Note: the PDK is modified. The flow below ran on ASAP7 with modified .lib files, in which the cells' delays, pin capacitances and power were randomly rescaled. The results are therefore not those of the original ASAP7. The other PDK files (.lef, .gds, wire RC) are unchanged.

**config.mk**
```make
export PLATFORM = asap7
export DESIGN_NAME = keypad_entry
export DESIGN_NICKNAME = d
export VERILOG_FILES = /design/src/rtl/keypad_pkg.sv /design/src/rtl/keypad_scan.sv /design/src/rtl/keypad_entry.sv
export SDC_FILE = /design/constraint.sdc
export NUM_CORES = 1
export LEC_CHECK = 0
export ABC_AREA = 1
export BUFFER_PORTS_ARGS = -buffer_cell BUFx2_ASAP7_75t_R
export CAP_MARGIN = 15
export CORE_ASPECT_RATIO = 1.2
export CORE_MARGIN = 2
export CORE_UTILIZATION = 43
export CORNER = TC
export DETAILED_ROUTE_END_ITERATION = 8
export GPL_ROUTABILITY_DRIVEN = 0
export HOLD_SLACK_MARGIN = 3.0
export SETUP_SLACK_MARGIN = 5.0
export SYNTH_ARGS = -nofsm -noshare
export SYNTH_HDL_FRONTEND = slang
export SYNTH_SLANG_ARGS = --single-unit
export TC_NLDM_LIB_FILES = /design/modified/asap7sc7p5t_AO_RVT_TT_nldm_211120.lib /design/modified/asap7sc7p5t_INVBUF_RVT_TT_nldm_220122.lib /design/modified/asap7sc7p5t_OA_RVT_TT_nldm_211120.lib /design/modified/asap7sc7p5t_SIMPLE_RVT_TT_nldm_211120.lib /design/modified/asap7sc7p5t_SEQ_RVT_TT_nldm_220123.lib
export TNS_END_PERCENT = 50
```
**constraint.sdc**
```tcl
# times in ps, capacitances in fF
create_clock -name clk_i -period 455 [get_ports clk_i]
set_clock_uncertainty 15 [all_clocks]
set_input_delay 68.25 -clock clk_i [delete_from_list [all_inputs] [get_ports clk_i]]
set_output_delay 68.25 -clock clk_i [all_outputs]
set_load 5 [all_outputs]
```
**src/rtl/keypad_pkg.sv**
```systemverilog
// Shared types and constants for the 4x4 hex keypad entry path.
package keypad_pkg;

  localparam int NUM_ROWS = 4;
  localparam int NUM_COLS = 4;

  typedef enum logic [1:0] {
    IDLE,
    DEBOUNCE,
    HOLD
  } state_e;

  // Nibble at [4*idx +: 4] is the hex code of the key at idx = {row, col}.
  localparam logic [63:0] KEYMAP = 64'hDEF0_C987_B654_A321;

  function automatic logic [3:0] key_lookup(input logic [3:0] idx);
    return KEYMAP[{idx, 2'b00} +: 4];
  endfunction

endpackage

```
**src/rtl/keypad_scan.sv**
```systemverilog
// Column scanner: drives one column low per SCAN_DIV cycles, synchronizes rows and
// classifies each full 4-column scan as a single key or nothing (scan_done pulses on the last dwell of col 3).
module keypad_scan
  import keypad_pkg::*;
#(
  parameter int SCAN_DIV = 2500
) (
  input  logic       clk_i,
  input  logic       reset_i,
  input  logic [3:0] row_i,
  output logic [3:0] col_o,
  output logic       scan_done_o,
  output logic       scan_hit_o,
  output logic [3:0] scan_key_o
);

  localparam int DW = $clog2(SCAN_DIV);
  localparam logic [DW-1:0] DWELL_LAST = DW'(SCAN_DIV - 1);

  logic [DW-1:0] dwell_q, dwell_d;
  logic [1:0]    col_q, col_d;
  logic [3:0]    row_s1_q, row_s2_q;
  logic [1:0]    hits_q, hits_d;
  logic          ghost_q, ghost_d;
  logic [3:0]    idx_q, idx_d;

  logic          last_dwell;
  logic          first_col;
  logic [3:0]    row_low;
  logic [2:0]    row_cnt;
  logic [1:0]    row_enc;

  always_comb begin
    row_low = ~row_s2_q;
    row_cnt = '0;
    row_enc = '0;
    for (int r = 0; r < NUM_ROWS; r++) begin
      if (row_low[r]) begin
        row_cnt = row_cnt + 3'd1;
        row_enc = 2'(r);
      end
    end

    last_dwell = (dwell_q == DWELL_LAST);
    first_col  = (col_q == 2'd0);
    dwell_d    = last_dwell ? '0 : dwell_q + 1'b1;
    col_d      = last_dwell ? col_q + 2'd1 : col_q;

    // Merge this column into the running scan; column 0 starts a fresh scan.
    hits_d  = first_col ? 2'd0 : hits_q;
    ghost_d = first_col ? 1'b0 : ghost_q;
    idx_d   = first_col ? 4'd0 : idx_q;
    if (row_cnt == 3'd1) begin
      hits_d = (hits_d == 2'd0) ? 2'd1 : 2'd2;
      idx_d  = {row_enc, col_q};
    end
    if (row_cnt > 3'd1) begin
      ghost_d = 1'b1;
    end

    scan_done_o = last_dwell && (col_q == 2'd3);
    scan_hit_o  = (hits_d == 2'd1) && !ghost_d;
    scan_key_o  = key_lookup(idx_d);
  end

  assign col_o = ~(4'b0001 << col_q);

  always_ff @(posedge clk_i) begin
    if (!reset_i) begin
      dwell_q  <= '0;
      col_q    <= '0;
      row_s1_q <= 4'b1111;
      row_s2_q <= 4'b1111;
      hits_q   <= '0;
      ghost_q  <= 1'b0;
      idx_q    <= '0;
    end else begin
      dwell_q  <= dwell_d;
      col_q    <= col_d;
      row_s1_q <= row_i;
      row_s2_q <= row_s1_q;
      if (last_dwell) begin
        hits_q  <= hits_d;
        ghost_q <= ghost_d;
        idx_q   <= idx_d;
      end
    end
  end

endmodule

```
**src/rtl/keypad_entry.sv**
```systemverilog
// Keypad entry top: debounce FSM over full scans, shifts accepted hex digits into a 16-bit value.
// key_valid pulses one cycle after the accepting scan; holding a key never repeats.
module keypad_entry
  import keypad_pkg::*;
#(
  parameter int SCAN_DIV       = 2500,
  parameter int DEBOUNCE_SCANS = 4
) (
  input  logic        clk_i,
  input  logic        reset_i,
  input  logic [3:0]  row_i,
  input  logic        clear_i,
  output logic [3:0]  col_o,
  output logic [15:0] value_o,
  output logic [3:0]  key_code_o,
  output logic        key_valid_o,
  output logic [2:0]  digit_count_o
);

  localparam int CW = $clog2(DEBOUNCE_SCANS + 1);
  localparam logic [CW-1:0] CNT_MAX = CW'(DEBOUNCE_SCANS);

  logic       scan_done;
  logic       scan_hit;
  logic [3:0] scan_key;

  keypad_scan #(
    .SCAN_DIV(SCAN_DIV)
  ) u_scan (
    .clk_i      (clk_i),
    .reset_i    (reset_i),
    .row_i      (row_i),
    .col_o      (col_o),
    .scan_done_o(scan_done),
    .scan_hit_o (scan_hit),
    .scan_key_o (scan_key)
  );

  state_e        state_q, state_d;
  logic [3:0]    cand_q, cand_d;
  logic [CW-1:0] cnt_q, cnt_d;
  logic [CW-1:0] rel_q, rel_d;
  logic [15:0]   value_q, value_d;
  logic [2:0]    digit_count_q, digit_count_d;
  logic [3:0]    key_code_q, key_code_d;
  logic          key_valid_q, key_valid_d;
  logic          accept;
  logic [3:0]    accept_code;

  always_comb begin
    state_d     = state_q;
    cand_d      = cand_q;
    cnt_d       = cnt_q;
    rel_d       = rel_q;
    accept      = 1'b0;
    accept_code = cand_q;

    if (scan_done) begin
      case (state_q)
        IDLE: begin
          if (scan_hit) begin
            cand_d = scan_key;
            cnt_d  = CW'(1);
            if (CNT_MAX == CW'(1)) begin
              accept      = 1'b1;
              accept_code = scan_key;
              state_d     = HOLD;
              cnt_d       = '0;
              rel_d       = '0;
            end else begin
              state_d = DEBOUNCE;
            end
          end
        end
        DEBOUNCE: begin
          if (scan_hit && (scan_key == cand_q)) begin
            if (cnt_q + 1'b1 == CNT_MAX) begin
              accept  = 1'b1;
              state_d = HOLD;
              cnt_d   = '0;
              rel_d   = '0;
            end else begin
              cnt_d = cnt_q + 1'b1;
            end
          end else begin
            state_d = IDLE;
            cnt_d   = '0;
          end
        end
        HOLD: begin
          // Any key, even a different one, keeps us waiting for a clean release.
          if (scan_hit) begin
            rel_d = '0;
          end else if (rel_q + 1'b1 == CNT_MAX) begin
            state_d = IDLE;
            rel_d   = '0;
          end else begin
            rel_d = rel_q + 1'b1;
          end
        end
        default: begin
          state_d = IDLE;
          cnt_d   = '0;
          rel_d   = '0;
        end
      endcase
    end

    key_valid_d   = accept;
    key_code_d    = accept ? accept_code : key_code_q;
    value_d       = value_q;
    digit_count_d = digit_count_q;
    if (clear_i) begin
      value_d       = '0;
      digit_count_d = '0;
    end else if (accept) begin
      value_d = {value_q[11:0], accept_code};
      if (digit_count_q != 3'd4) begin
        digit_count_d = digit_count_q + 3'd1;
      end
    end
  end

  always_ff @(posedge clk_i) begin
    if (!reset_i) begin
      state_q       <= IDLE;
      cand_q        <= '0;
      cnt_q         <= '0;
      rel_q         <= '0;
      value_q       <= '0;
      digit_count_q <= '0;
      key_code_q    <= '0;
      key_valid_q   <= 1'b0;
    end else begin
      state_q       <= state_d;
      cand_q        <= cand_d;
      cnt_q         <= cnt_d;
      rel_q         <= rel_d;
      value_q       <= value_d;
      digit_count_q <= digit_count_d;
      key_code_q    <= key_code_d;
      key_valid_q   <= key_valid_d;
    end
  end

  assign value_o       = value_q;
  assign digit_count_o = digit_count_q;
  assign key_code_o    = key_code_q;
  assign key_valid_o   = key_valid_q;

endmodule

```
**asap7_excerpts/config.mk**
```make
# From asap7/config.mk (excerpt)
# The design's config.mk overrides what is set with ?=.
export DONT_USE_CELLS          = *x1p*_ASAP7* *xp*_ASAP7*
export DONT_USE_CELLS          += SDF* ICG*
export IO_PLACER_H             ?= M4
export IO_PLACER_V             ?= M5
export MIN_ROUTING_LAYER       ?= M2
export MIN_CLK_ROUTING_LAYER   ?= M4
export MAX_ROUTING_LAYER       ?= M7
```
**asap7_excerpts/tech.lef**
```lef
# From asap7/lef/asap7_tech_1x_201209.lef (excerpt)
LAYER M1
  TYPE ROUTING ;
  DIRECTION VERTICAL ;
  PITCH 0.036 ;
  WIDTH 0.018 ;
END M1
LAYER M2
  TYPE ROUTING ;
  DIRECTION HORIZONTAL ;
  WIDTH 0.018 ;
  PITCH 0.045 0.036 ;
END M2
LAYER M3
  TYPE ROUTING ;
  DIRECTION VERTICAL ;
  PITCH 0.036 ;
  WIDTH 0.018 ;
END M3
LAYER M4
  TYPE ROUTING ;
  DIRECTION HORIZONTAL ;
  PITCH 0.048 ;
  WIDTH 0.024 ;
END M4
LAYER M5
  TYPE ROUTING ;
  DIRECTION VERTICAL ;
  PITCH 0.048 ;
  WIDTH 0.024 ;
END M5
LAYER M6
  TYPE ROUTING ;
  DIRECTION HORIZONTAL ;
  PITCH 0.064 ;
  WIDTH 0.032 ;
END M6
LAYER M7
  TYPE ROUTING ;
  DIRECTION VERTICAL ;
  PITCH 0.064 ;
  WIDTH 0.032 ;
  TYPE ROUTING ;
  DIRECTION VERTICAL ;
END M7
# From asap7/lef/asap7sc7p5t_28_R_1x_220121a.lef (excerpt)
SITE asap7sc7p5t
  CLASS CORE ;
  SIZE 0.054 BY 0.270 ;
END asap7sc7p5t
```
**asap7_excerpts/setRC.tcl**
```tcl
# From asap7/setRC.tcl (excerpt)
# kohm/um and fF/um, for estimates until the routed wires are extracted.
set_layer_rc -layer M2 -resistance 4.62311E-02 -capacitance 1.84542E-01
set_layer_rc -layer M3 -resistance 3.63251E-02 -capacitance 1.53955E-01
set_layer_rc -layer M4 -resistance 2.03083E-02 -capacitance 1.89434E-01
set_layer_rc -layer M5 -resistance 1.93005E-02 -capacitance 1.71593E-01
set_layer_rc -layer M6 -resistance 1.18619E-02 -capacitance 1.76146E-01
set_layer_rc -layer M7 -resistance 1.25311E-02 -capacitance 1.47030E-01
set_wire_rc -signal -resistance 3.23151E-02 -capacitance 1.73323E-01
set_wire_rc -clock -resistance 5.13971E-02 -capacitance 1.44549E-01
```
**asap7_excerpts/modified/cells.lib**
```liberty
/* Modified .lib (not the original ASAP7 values) */
/* An excerpt, not the whole library; the values are the modified ones that the flow read. Cells:
   for some kinds of gate, the type with the most total area after synthesis. Some cells of the
   worst setup path after layout are included. Some of that path's arcs have their delay table, with
   only the index points near the path's slews and loads. Where several tables fit an arc's edges,
   the slowest sets its delay; tables that set no delay on this path are left out. The other tables
   are samples, cut to their first index points. Units and nominal conditions, the same in each
   file, are given once. Everything else is left out. */
/* /design/modified/asap7sc7p5t_AO_RVT_TT_nldm_211120.lib (modified) */
library (asap7sc7p5t_AO_RVT_TT_nldm_211120) {
  delay_model : table_lookup;
  capacitive_load_unit (1,ff);
  leakage_power_unit : "1pW";
  time_unit : "1ps";
  voltage_unit : "1V";
  nom_voltage : 0.7;
  lu_table_template (delay_template_7x7_x1) {
    variable_1 : input_net_transition;
    variable_2 : total_output_net_capacitance;
  }
  cell (AOI21x1_ASAP7_75t_R) {
    area : 0.11664;
    leakage_power () {
      value : 71.097;
    }
    pin (Y) {
      direction : output;
      function : "(!A1 * !B) + (!A2 * !B)";
      timing () {
        related_pin : "B";
        timing_sense : negative_unate;
        timing_type : combinational;
        when : "(A1 * !A2)";
        cell_rise (delay_template_7x7_x1) {
          index_1 ("10, 20, 40, 80");
          index_2 ("2.88, 5.76, 11.52");
          values ( \
            "33.8836, 52.5, 89.5718", \
            "39.1249, 57.8024, 94.9723", \
            "49.9443, 68.8991, 105.822", \
            "65.6322, 89.883, 128.696" \
          );
        }
      }
    }
    pin (A1) {
      direction : input;
      capacitance : 0.83439;
      rise_capacitance : 0.824122;
      fall_capacitance : 0.83439;
    }
    pin (A2) {
      direction : input;
      capacitance : 0.722467;
      rise_capacitance : 0.722467;
      fall_capacitance : 0.721849;
    }
    pin (B) {
      direction : input;
      capacitance : 0.850778;
      rise_capacitance : 0.850778;
      fall_capacitance : 0.8493;
    }
  }
}
/* /design/modified/asap7sc7p5t_INVBUF_RVT_TT_nldm_220122.lib (modified) */
library (asap7sc7p5t_INVBUF_RVT_TT_nldm_211120) {
  lu_table_template (delay_template_7x7_x1) {
    variable_1 : input_net_transition;
    variable_2 : total_output_net_capacitance;
  }
  cell (BUFx2_ASAP7_75t_R) {
    area : 0.0729;
    leakage_power () {
      value : 139.155;
    }
    pin (Y) {
      direction : output;
      function : "A";
    }
    pin (A) {
      direction : input;
      capacitance : 0.486194;
      rise_capacitance : 0.486194;
      fall_capacitance : 0.486149;
    }
  }
  cell (BUFx6f_ASAP7_75t_R) {
    area : 0.1458;
    pin (Y) {
      direction : output;
      function : "A";
      timing () {
        related_pin : "A";
        timing_sense : positive_unate;
        timing_type : combinational;
        cell_fall (delay_template_7x7_x1) {
          index_1 ("20, 40, 80, 160");
          index_2 ("2.88, 5.76");
          values ( \
            "26.7881, 29.5834", \
            "34.3649, 37.2989", \
            "44.8289, 48.0228", \
            "58.9918, 62.5668" \
          );
        }
      }
    }
    pin (A) {
      direction : input;
      capacitance : 1.09461;
      rise_capacitance : 1.09354;
      fall_capacitance : 1.09461;
    }
  }
  cell (INVx1_ASAP7_75t_R) {
    area : 0.04374;
    leakage_power () {
      value : 30.1837;
    }
    pin (Y) {
      direction : output;
      function : "!A";
    }
    pin (A) {
      direction : input;
      capacitance : 0.464946;
      rise_capacitance : 0.464946;
      fall_capacitance : 0.464735;
    }
  }
  cell (INVx4_ASAP7_75t_R) {
    area : 0.08748;
    pin (Y) {
      direction : output;
      function : "!A";
      timing () {
        related_pin : "A";
        timing_sense : negative_unate;
        timing_type : combinational;
        cell_rise (delay_template_7x7_x1) {
          index_1 ("20, 40, 80");
          index_2 ("2.88, 5.76");
          values ( \
            "19.832, 26.6103", \
            "26.6361, 35.9676", \
            "35.8366, 48.6257" \
          );
        }
      }
    }
    pin (A) {
      direction : input;
      capacitance : 1.75234;
      rise_capacitance : 1.75208;
      fall_capacitance : 1.75234;
    }
  }
}
/* /design/modified/asap7sc7p5t_OA_RVT_TT_nldm_211120.lib (modified) */
library (asap7sc7p5t_OA_RVT_TT_nldm_211120) {
  lu_table_template (delay_template_7x7_x1) {
    variable_1 : input_net_transition;
    variable_2 : total_output_net_capacitance;
  }
  cell (OAI21x1_ASAP7_75t_R) {
    area : 0.11664;
    leakage_power () {
      value : 133.081;
    }
    pin (Y) {
      direction : output;
      function : "(!A1 * !A2) + (!B)";
      timing () {
        related_pin : "A2";
        timing_sense : negative_unate;
        timing_type : combinational;
        cell_fall (delay_template_7x7_x1) {
          index_1 ("20, 40");
          index_2 ("0.72, 1.44");
          values ( \
            "17.3458, 21.057", \
            "21.9369, 26.42" \
          );
        }
      }
    }
    pin (A1) {
      direction : input;
      capacitance : 0.912168;
      rise_capacitance : 0.912168;
      fall_capacitance : 0.899581;
    }
    pin (A2) {
      direction : input;
      capacitance : 0.781048;
      rise_capacitance : 0.781048;
      fall_capacitance : 0.780986;
    }
    pin (B) {
      direction : input;
      capacitance : 1.02557;
      rise_capacitance : 1.02381;
      fall_capacitance : 1.02557;
    }
  }
}
/* /design/modified/asap7sc7p5t_SIMPLE_RVT_TT_nldm_211120.lib (modified) */
library (asap7sc7p5t_SIMPLE_RVT_TT_nldm_211120) {
  lu_table_template (delay_template_7x7_x1) {
    variable_1 : input_net_transition;
    variable_2 : total_output_net_capacitance;
  }
  power_lut_template (power_template_7x7_x1) {
    variable_1 : input_transition_time;
    variable_2 : total_output_net_capacitance;
  }
  cell (AND2x4_ASAP7_75t_R) {
    area : 0.1458;
    pin (Y) {
      direction : output;
      function : "(A * B)";
      timing () {
        related_pin : "B";
        timing_sense : positive_unate;
        timing_type : combinational;
        cell_rise (delay_template_7x7_x1) {
          index_1 ("10, 20, 40");
          index_2 ("2.88, 5.76, 11.52");
          values ( \
            "37.9363, 44.6671, 56.4761", \
            "43.9489, 50.6626, 62.4698", \
            "53.1525, 60.0342, 72.0307" \
          );
        }
      }
    }
    pin (A) {
      direction : input;
      capacitance : 1.0535;
      rise_capacitance : 1.0535;
      fall_capacitance : 1.03014;
    }
    pin (B) {
      direction : input;
      capacitance : 1.01601;
      rise_capacitance : 1.01501;
      fall_capacitance : 1.01601;
    }
  }
  cell (AND3x1_ASAP7_75t_R) {
    area : 0.08748;
    leakage_power () {
      value : 73.5548;
    }
    pin (Y) {
      direction : output;
      function : "(A * B * C)";
    }
    pin (A) {
      direction : input;
      capacitance : 0.607448;
      rise_capacitance : 0.606775;
      fall_capacitance : 0.607448;
    }
    pin (B) {
      direction : input;
      capacitance : 0.569605;
      rise_capacitance : 0.569605;
      fall_capacitance : 0.557334;
    }
    pin (C) {
      direction : input;
      capacitance : 0.568859;
      rise_capacitance : 0.568859;
      fall_capacitance : 0.555455;
    }
  }
  cell (NAND2x1_ASAP7_75t_R) {
    area : 0.08748;
    leakage_power () {
      value : 88.4984;
    }
    pin (Y) {
      direction : output;
      function : "(!A) + (!B)";
      timing () {
        related_pin : "B";
        timing_sense : negative_unate;
        timing_type : combinational;
        cell_rise (delay_template_7x7_x1) {
          index_1 ("10, 20, 40");
          index_2 ("0.72, 1.44, 2.88");
          values ( \
            "11.4831, 14.8805, 21.5178", \
            "15.0385, 18.9613, 25.5962", \
            "20.0868, 25.4389, 33.7714" \
          );
        }
      }
      internal_power () {
        related_pin : "B";
        rise_power (power_template_7x7_x1) {
          index_1 ("5, 10, 20");
          index_2 ("0.72, 1.44, 2.88");
          values ( \
            "0.283087, 0.294348, 0.303468", \
            "0.27195, 0.280773, 0.290978", \
            "0.260933, 0.267646, 0.277815" \
          );
        }
      }
    }
    pin (A) {
      direction : input;
      capacitance : 0.772343;
      rise_capacitance : 0.772343;
      fall_capacitance : 0.744097;
    }
    pin (B) {
      direction : input;
      capacitance : 0.772458;
      rise_capacitance : 0.771298;
      fall_capacitance : 0.772458;
    }
  }
  cell (NOR2x1_ASAP7_75t_R) {
    area : 0.08748;
    leakage_power () {
      value : 55.8027;
    }
    pin (Y) {
      direction : output;
      function : "(!A * !B)";
      timing () {
        related_pin : "A";
        timing_sense : negative_unate;
        timing_type : combinational;
        cell_fall (delay_template_7x7_x1) {
          index_1 ("10, 20, 40");
          index_2 ("0.72, 1.44");
          values ( \
            "11.213, 13.8558", \
            "14.6173, 17.5767", \
            "19.3768, 23.5292" \
          );
        }
      }
      internal_power () {
        related_pin : "B";
        rise_power (power_template_7x7_x1) {
          index_1 ("5, 10, 20");
          index_2 ("0.72, 1.44, 2.88");
          values ( \
            "0.180184, 0.183715, 0.186253", \
            "0.174472, 0.179905, 0.181412", \
            "0.170549, 0.173445, 0.176661" \
          );
        }
      }
    }
    pin (A) {
      direction : input;
      capacitance : 0.951292;
      rise_capacitance : 0.915556;
      fall_capacitance : 0.951292;
    }
    pin (B) {
      direction : input;
      capacitance : 0.966321;
      rise_capacitance : 0.966321;
      fall_capacitance : 0.963974;
    }
  }
  cell (OR3x1_ASAP7_75t_R) {
    area : 0.08748;
    leakage_power () {
      value : 64.2112;
    }
    pin (Y) {
      direction : output;
      function : "(A) + (B) + (C)";
      timing () {
        related_pin : "A";
        timing_sense : positive_unate;
        timing_type : combinational;
        cell_rise (delay_template_7x7_x1) {
          index_1 ("5, 10");
          index_2 ("0.72, 1.44, 2.88");
          values ( \
            "16.6309, 20.4562, 27.7259", \
            "18.7255, 22.5436, 29.8248" \
          );
        }
      }
    }
    pin (A) {
      direction : input;
      capacitance : 0.508698;
      rise_capacitance : 0.508698;
      fall_capacitance : 0.506894;
    }
    pin (B) {
      direction : input;
      capacitance : 0.475633;
      rise_capacitance : 0.465899;
      fall_capacitance : 0.475633;
    }
    pin (C) {
      direction : input;
      capacitance : 0.475879;
      rise_capacitance : 0.465237;
      fall_capacitance : 0.475879;
    }
  }
  cell (XOR2x2_ASAP7_75t_R) {
    area : 0.16038;
    leakage_power () {
      value : 244.081;
    }
    pin (Y) {
      direction : output;
      function : "(A * !B) + (!A * B)";
      timing () {
        related_pin : "A";
        timing_sense : positive_unate;
        timing_type : combinational;
        when : "!B";
        cell_rise (delay_template_7x7_x1) {
          index_1 ("5, 10");
          index_2 ("1.44, 2.88, 5.76");
          values ( \
            "40.5393, 47.4146, 59.1977", \
            "42.6622, 49.5328, 61.3157" \
          );
        }
      }
    }
    pin (A) {
      direction : input;
      capacitance : 0.773503;
      rise_capacitance : 0.704883;
      fall_capacitance : 0.773503;
    }
    pin (B) {
      direction : input;
      capacitance : 0.816506;
      rise_capacitance : 0.816506;
      fall_capacitance : 0.810043;
    }
  }
}
/* /design/modified/asap7sc7p5t_SEQ_RVT_TT_nldm_220123.lib (modified) */
library (asap7sc7p5t_SEQ_RVT_TT_nldm_220123) {
  lu_table_template (delay_template_7x7) {
    variable_1 : input_net_transition;
    variable_2 : total_output_net_capacitance;
  }
  power_lut_template (passive_power_template_7x1) {
    variable_1 : input_transition_time;
  }
  cell (DFFHQNx1_ASAP7_75t_R) {
    area : 0.2916;
    leakage_power () {
      value : 160.816;
    }
    pin (QN) {
      direction : output;
      function : "IQN";
      timing () {
        related_pin : "CLK";
        timing_sense : non_unate;
        timing_type : rising_edge;
        cell_rise (delay_template_7x7) {
          index_1 ("20, 40, 80");
          index_2 ("2.88, 5.76");
          values ( \
            "73.7427, 88.9126", \
            "79.9086, 95.0736", \
            "88.3821, 103.552" \
          );
        }
      }
    }
    pin (CLK) {
      direction : input;
      capacitance : 0.370294;
      rise_capacitance : 0.370084;
      fall_capacitance : 0.370294;
      internal_power () {
        when : "(!D * !QN)";
        fall_power (passive_power_template_7x1) {
          index_1 ("5, 10, 20");
          values ( \
            "0.70582, 0.701598, 0.694342" \
          );
        }
      }
    }
    pin (D) {
      direction : input;
      capacitance : 0.435881;
      rise_capacitance : 0.435881;
      fall_capacitance : 0.433451;
    }
    ff (IQN,IQNN) {
      clocked_on : "CLK";
      next_state : "!D";
    }
  }
}
```
(results with the modified .lib)
Cells and area after synthesis, for the excerpt's cell types
Instances and area: DFFHQNx1 (count 65, area 18.954 µm²); NAND2x1 (count 91, area 7.961 µm²); NOR2x1 (count 64, area 5.599 µm²); INVx1 (count 68, area 2.974 µm²); AOI21x1 (count 17, area 1.983 µm²); OAI21x1 (count 13, area 1.516 µm²); AND3x1 (count 14, area 1.225 µm²); OR3x1 (count 13, area 1.137 µm²); BUFx2 (count 15, area 1.094 µm²); BUFx6f (count 5, area 0.729 µm²); XOR2x2 (count 2, area 0.321 µm²); INVx4 (count 1, area 0.087 µm²); types not in the excerpt (18) (count 93, area 12.451 µm²); total (count 461, area 56.031 µm²).

Slew, load and delay along the final worst setup path
Loads are pin plus wire capacitance. Wire resistance can move a delay away from a plain table lookup.

Kind: flip-flop to flip-flop. Clock arrival at the launching flip-flop: 77.7 ps.

Arcs: DFFHQNx1 (pins CLK to QN, edges rise to rise, wire delay to the input 0.0 ps, input slew 25.7 ps, output load 3.38 fF, cell delay 78.0 ps); NOR2x2 (pins A to Y, edges rise to fall, wire delay to the input 0.2 ps, input slew 47.9 ps, output load 2.06 fF, cell delay 22.5 ps); AOI21x1 (pins B to Y, edges fall to rise, wire delay to the input 0.1 ps, input slew 22.0 ps, output load 3.65 fF, cell delay 45.1 ps); NOR2x2 (pins A to Y, edges rise to fall, wire delay to the input 0.3 ps, input slew 66.3 ps, output load 11.37 fF, cell delay 48.2 ps); BUFx6f (pins A to Y, edges fall to fall, wire delay to the input 1.8 ps, input slew 60.2 ps, output load 1.48 fF, cell delay 38.2 ps); NAND2x1 (pins B to Y, edges fall to rise, wire delay to the input 0.1 ps, input slew 10.8 ps, output load 1.07 fF, cell delay 13.4 ps); AND2x4 (pins B to Y, edges rise to rise, wire delay to the input 0.1 ps, input slew 19.8 ps, output load 2.48 fF, cell delay 42.8 ps); INVx4 (pins A to Y, edges rise to fall, wire delay to the input 0.2 ps, input slew 20.5 ps, output load 2.33 fF, cell delay 16.1 ps); NAND2x2 (pins B to Y, edges fall to rise, wire delay to the input 0.2 ps, input slew 16.3 ps, output load 1.71 fF, cell delay 14.6 ps); NOR2x1 (pins A to Y, edges rise to fall, wire delay to the input 0.1 ps, input slew 19.3 ps, output load 0.96 fF, cell delay 15.4 ps); NAND2x1 (pins B to Y, edges fall to rise, wire delay to the input 0.1 ps, input slew 15.0 ps, output load 0.99 fF, cell delay 14.6 ps); NOR2x1 (pins B to Y, edges rise to fall, wire delay to the input 0.0 ps, input slew 18.4 ps, output load 2.62 fF, cell delay 19.6 ps); NAND3x2 (pins B to Y, edges fall to rise, wire delay to the input 0.2 ps, input slew 26.7 ps, output load 2.62 fF, cell delay 25.5 ps); NOR2x2 (pins B to Y, edges rise to fall, wire delay to the input 0.2 ps, input slew 34.0 ps, output load 3.03 fF, cell delay 19.8 ps); INVx4 (pins A to Y, edges fall to rise, wire delay to the input 0.3 ps, input slew 24.4 ps, output load 3.97 fF, cell delay 24.0 ps); BUFx6f (pins A to Y, edges rise to rise, wire delay to the input 0.2 ps, input slew 27.6 ps, output load 8.40 fF, cell delay 32.2 ps); OAI21x1 (pins A2 to Y, edges rise to fall, wire delay to the input 1.3 ps, input slew 22.7 ps, output load 1.02 fF, cell delay 19.5 ps); NOR2x1 (pins B to Y, edges fall to rise, wire delay to the input 0.1 ps, input slew 35.9 ps, output load 0.52 fF, cell delay 14.7 ps).

Data arrival time: 587.6 ps. Required time: 502.6 ps. Path slack: -85.0 ps.

(results with the modified .lib)
==> metrics.txt <==
cell with the most instances after synthesis=NAND2x1_ASAP7_75t_R; number of antenna diodes=0; highest layer used for signal routing=M5; pin count of the biggest net entering global routing=20; sequential element share of the synthesized area=between 30 and 40%; Die Height=16.5 um; distinct cell type count after synthesis=30; logic depth of the worst setup path including buffers=17; ys flop type=DFFHQNx1_ASAP7_75t_R; arrival time reported for the critical path endpoint=588 ps; path type of the worst min-delay path=input pin to flip-flop; Worst Reg2Reg Path Length in Cells=17; residual overflow from global routing=0; layout overhead on the synthesized area=18.5%; H-tree levels=3; DPL Wire Length=722 um; total die area=238 um^2; fraction of layout instances using a drive strength above 1=29.7%; area inside the core boundary=126 um^2; via count normalized by instance count=5.61; Pwr Total=0.353 mW; clock buffers created by TritonCTS=9; Hold Path Cell Cnt=4; total of max-cap violations=0; timing-limited maximum frequency=1850 MHz; CTS tree=built; post-route minimum period=approximately 540 ps; Slew @ Worst Pin=149 ps; critical path capture point type=flip-flop; setup slack on the worst flop-to-flop path=-85 ps; Inst Count DP=about 610; cell taking the most area after synthesis=DFFHQNx1_ASAP7_75t_R; Yosys warnings=1; number of DRC markers after the initial detailed-route iteration=60; number of global-route vias before repair=3,599; crit-path max FO=8; I/O pin count=35; hold path start=clear_i; startpoint type of the worst setup path=flip-flop; clock sink count=65; worst path cell trace=NOR2x2, AOI21x1, NOR2x2, BUFx6f, NAND2x1, AND2x4, INVx4, NAND2x2, NOR2x1, NAND2x1, NOR2x1, NAND3x2, NOR2x2, INVx4, BUFx6f, OAI21x1, NOR2x1; setup ws final=-85.0 ps; Largest stage delay, worst path=78 ps; M2 wire length=379 um; category of cells accounting for the largest share of critical-path delay=simple AND/OR/NAND/NOR gates; failing checks=negative setup slack; Root Driver=BUFx4_ASAP7_75t_R; CP bufs+invs=4; post-route fraction of the period consumed by the critical path=119%; die width=14.4 um; Vias=3,544; Final Hold Viols=0; Final Setup Violations=36; synth top area cells=DFFHQNx1_ASAP7_75t_R, NAND2x1_ASAP7_75t_R, NOR2x1_ASAP7_75t_R; syn nets=approximately 470; TritonRoute pass-1 iters=3; commonest cells in the netlist=NAND2x1_ASAP7_75t_R, INVx1_ASAP7_75t_R, DFFHQNx1_ASAP7_75t_R; Post-Syn Instances=around 460; share of the synthesized area in the top cell type=33.8%; number of buffers on the longest clock path=2; Site Rows=45; mapped cell area=56.0 um^2; r2r endpoint=value_o[6]; routed wire length=926 um; total non-filler cell area in the finished layout=~66 um^2; total number of nets in the final design=544; mean post-synth cell area=roughly 0.12 um^2; worst slack, placed=-86.0 ps; Endpoint, Worst Hold=value_o[6]; RSZ-0062 raised after global routing=true; Worst Setup Path Type=flip-flop to flip-flop; leakage power figure=roughly 51 nW; combined global-route utilization of all metal layers=5.02%; worst rel slew slack=53.5%; Routed M4 length=59 um; flip-flop and latch count after synthesis=between 60 and 70; Initial Utilization=44.5%; clock latency at the later pin of the worst-skew pair=78 ps; cell area reported after detailed placement=~63 um^2; beginning of the worst register-to-register path=u_scan.row_s2_q[2]; cell area power density=about 5300 mW/mm^2; drt wl/cell=1.47 um; clock-pin transition on the worst setup and hold timing paths=around 26 ps; Detail Route M3 WL=471 um; run status=finished, violations left; count of input and output buffers=34; fraction of registers with async set or reset after synthesis=0%; first-pass GRT wire length=1570 um; Slowest cell on crit path=DFFHQNx1_ASAP7_75t_R; count of nets left with antenna violations after detail routing=0; non-filler cells in the finished layout=about 630; IR Drop Worst-Case VDD=2.23 mV; Data required, critical path=503 ps; post-detailed-route DRC marker count=0; Max Slew Vio Count=0
-- registers in the layout, indices dropped and copies added (netlist names) --
signal           flops
key_valid_o          1
value_o             16
u_scan.idx_q         4
digit_count_o        3
u_scan.hits_q        2
u_scan.col_q         2
u_scan.dwell_q      12
rel_q                3
u_scan.row_s2_q      4
accept_code          4
u_scan.ghost_q       1
u_scan.row_s1_q      4
key_code_o           4
cnt_q                3
state_q              2
-- power by group --
part / total [mW] / internal [mW] / switching (mW)
Clock: 0.0985 / 0.0444 / 0.0541
Combinational: 0.0457 / 0.0207 / 0.0250
Sequential: 0.209 / 0.208 / 0.00111
-- cell type report --
cell class | instances | area (um^2)
clock buffer | 11 | 1.33
inverter | 77 | 3.66
fill | 683 | 59.6
multi-input combinational | 297 | 31.9
tap | 90 | 2.62
sequential | 65 | 19.0
timing repair buffer | 87 | 7.58
clock inverter | 5 | 0.350
-- layer usage --
layer	vias to the layer above	GRT usage, %
M7	-	0
M6	0	0
M5	0	1.39
M4	18	1.83
M3	96	10.5
M2	1863	10.5
M1	1567	-
-- cell usage in the layout (no fill, tap or decap) --
cell and instances:
NAND2x1_ASAP7_75t_R 80, INVx1_ASAP7_75t_R 70, DFFHQNx1_ASAP7_75t_R 65, NOR2x1_ASAP7_75t_R 63
BUFx3_ASAP7_75t_R 42, BUFx2_ASAP7_75t_R 38, NAND2x2_ASAP7_75t_R 23, AOI21x1_ASAP7_75t_R 17
NAND3x1_ASAP7_75t_R 16, NOR3x1_ASAP7_75t_R 15, AND3x1_ASAP7_75t_R 14, OAI21x1_ASAP7_75t_R 13
OR3x1_ASAP7_75t_R 12, BUFx4_ASAP7_75t_R 9, NOR2x2_ASAP7_75t_R 7, BUFx6f_ASAP7_75t_R 6
INVx2_ASAP7_75t_R 5, OR2x2_ASAP7_75t_R 5, AO21x1_ASAP7_75t_R 5, AND2x2_ASAP7_75t_R 5
AO32x1_ASAP7_75t_R 4, OR4x1_ASAP7_75t_R 3, AO22x1_ASAP7_75t_R 3, INVx4_ASAP7_75t_R 3
OA211x2_ASAP7_75t_R 3, INVx3_ASAP7_75t_R 2, XOR2x2_ASAP7_75t_R 2, OA21x2_ASAP7_75t_R 2
BUFx10_ASAP7_75t_R 2, INVx8_ASAP7_75t_R 1, AND2x4_ASAP7_75t_R 1, NAND3x2_ASAP7_75t_R 1
OR3x2_ASAP7_75t_R 1, AOI221x1_ASAP7_75t_R 1, XNOR2x2_ASAP7_75t_R 1, INVx5_ASAP7_75t_R 1
BUFx12f_ASAP7_75t_R 1
-- worst max-delay path by stage --
stage               slack [ps]               start            end
detailed placement         -86  u_scan.row_s2_q[3]    value_o[15]
CTS                        -84  u_scan.row_s2_q[2]  key_code_o[2]
global route              -112  u_scan.row_s2_q[2]     value_o[6]
finish                     -85  u_scan.row_s2_q[2]     value_o[6]
global placement           -82  u_scan.row_s2_q[3]    value_o[15]
floorplan                  -77  u_scan.row_s2_q[2]    value_o[10]
-- worst reg2reg max path, stage delays in order (launching register included) --
cell	delay, ps
DFFHQNx1_ASAP7_75t_R	78
NOR2x2_ASAP7_75t_R	23
AOI21x1_ASAP7_75t_R	45
NOR2x2_ASAP7_75t_R	49
BUFx6f_ASAP7_75t_R	40
NAND2x1_ASAP7_75t_R	14
AND2x4_ASAP7_75t_R	43
INVx4_ASAP7_75t_R	16
NAND2x2_ASAP7_75t_R	15
NOR2x1_ASAP7_75t_R	15
NAND2x1_ASAP7_75t_R	15
NOR2x1_ASAP7_75t_R	20
NAND3x2_ASAP7_75t_R	26
NOR2x2_ASAP7_75t_R	20
INVx4_ASAP7_75t_R	24
BUFx6f_ASAP7_75t_R	32
OAI21x1_ASAP7_75t_R	21
NOR2x1_ASAP7_75t_R	15
-- per-stage QoR --
stage                     setup TNS, ps  hold slack, ps  utilization [%]
after floorplan                   -1769            35.6                -
after global placement            -2446            36.5             50.0
after detailed placement          -2581            36.9             50.0
after CTS                         -2562            19.6             52.1
after global routing              -3548            19.7             52.7
final                             -2650            22.2             52.7
-- cells by family after synthesis --
family | share of synthesized area [%]
AO/OA/AOI/OAI | 9.91
XOR/XNOR | 0.859
buffers and inverters | 10.6
flip-flops | 33.8
AND/OR/NAND/NOR | 44.8
-- what timing repair did --
action,in CTS,in global routing
pin swaps,16,11
hold endpoints to repair,4,0
endpoints found under the setup margin,36,36
setup buffers,5,0
gates resized for setup,4,16
hold buffers,4,0
(Power assumes the default switching activity.)
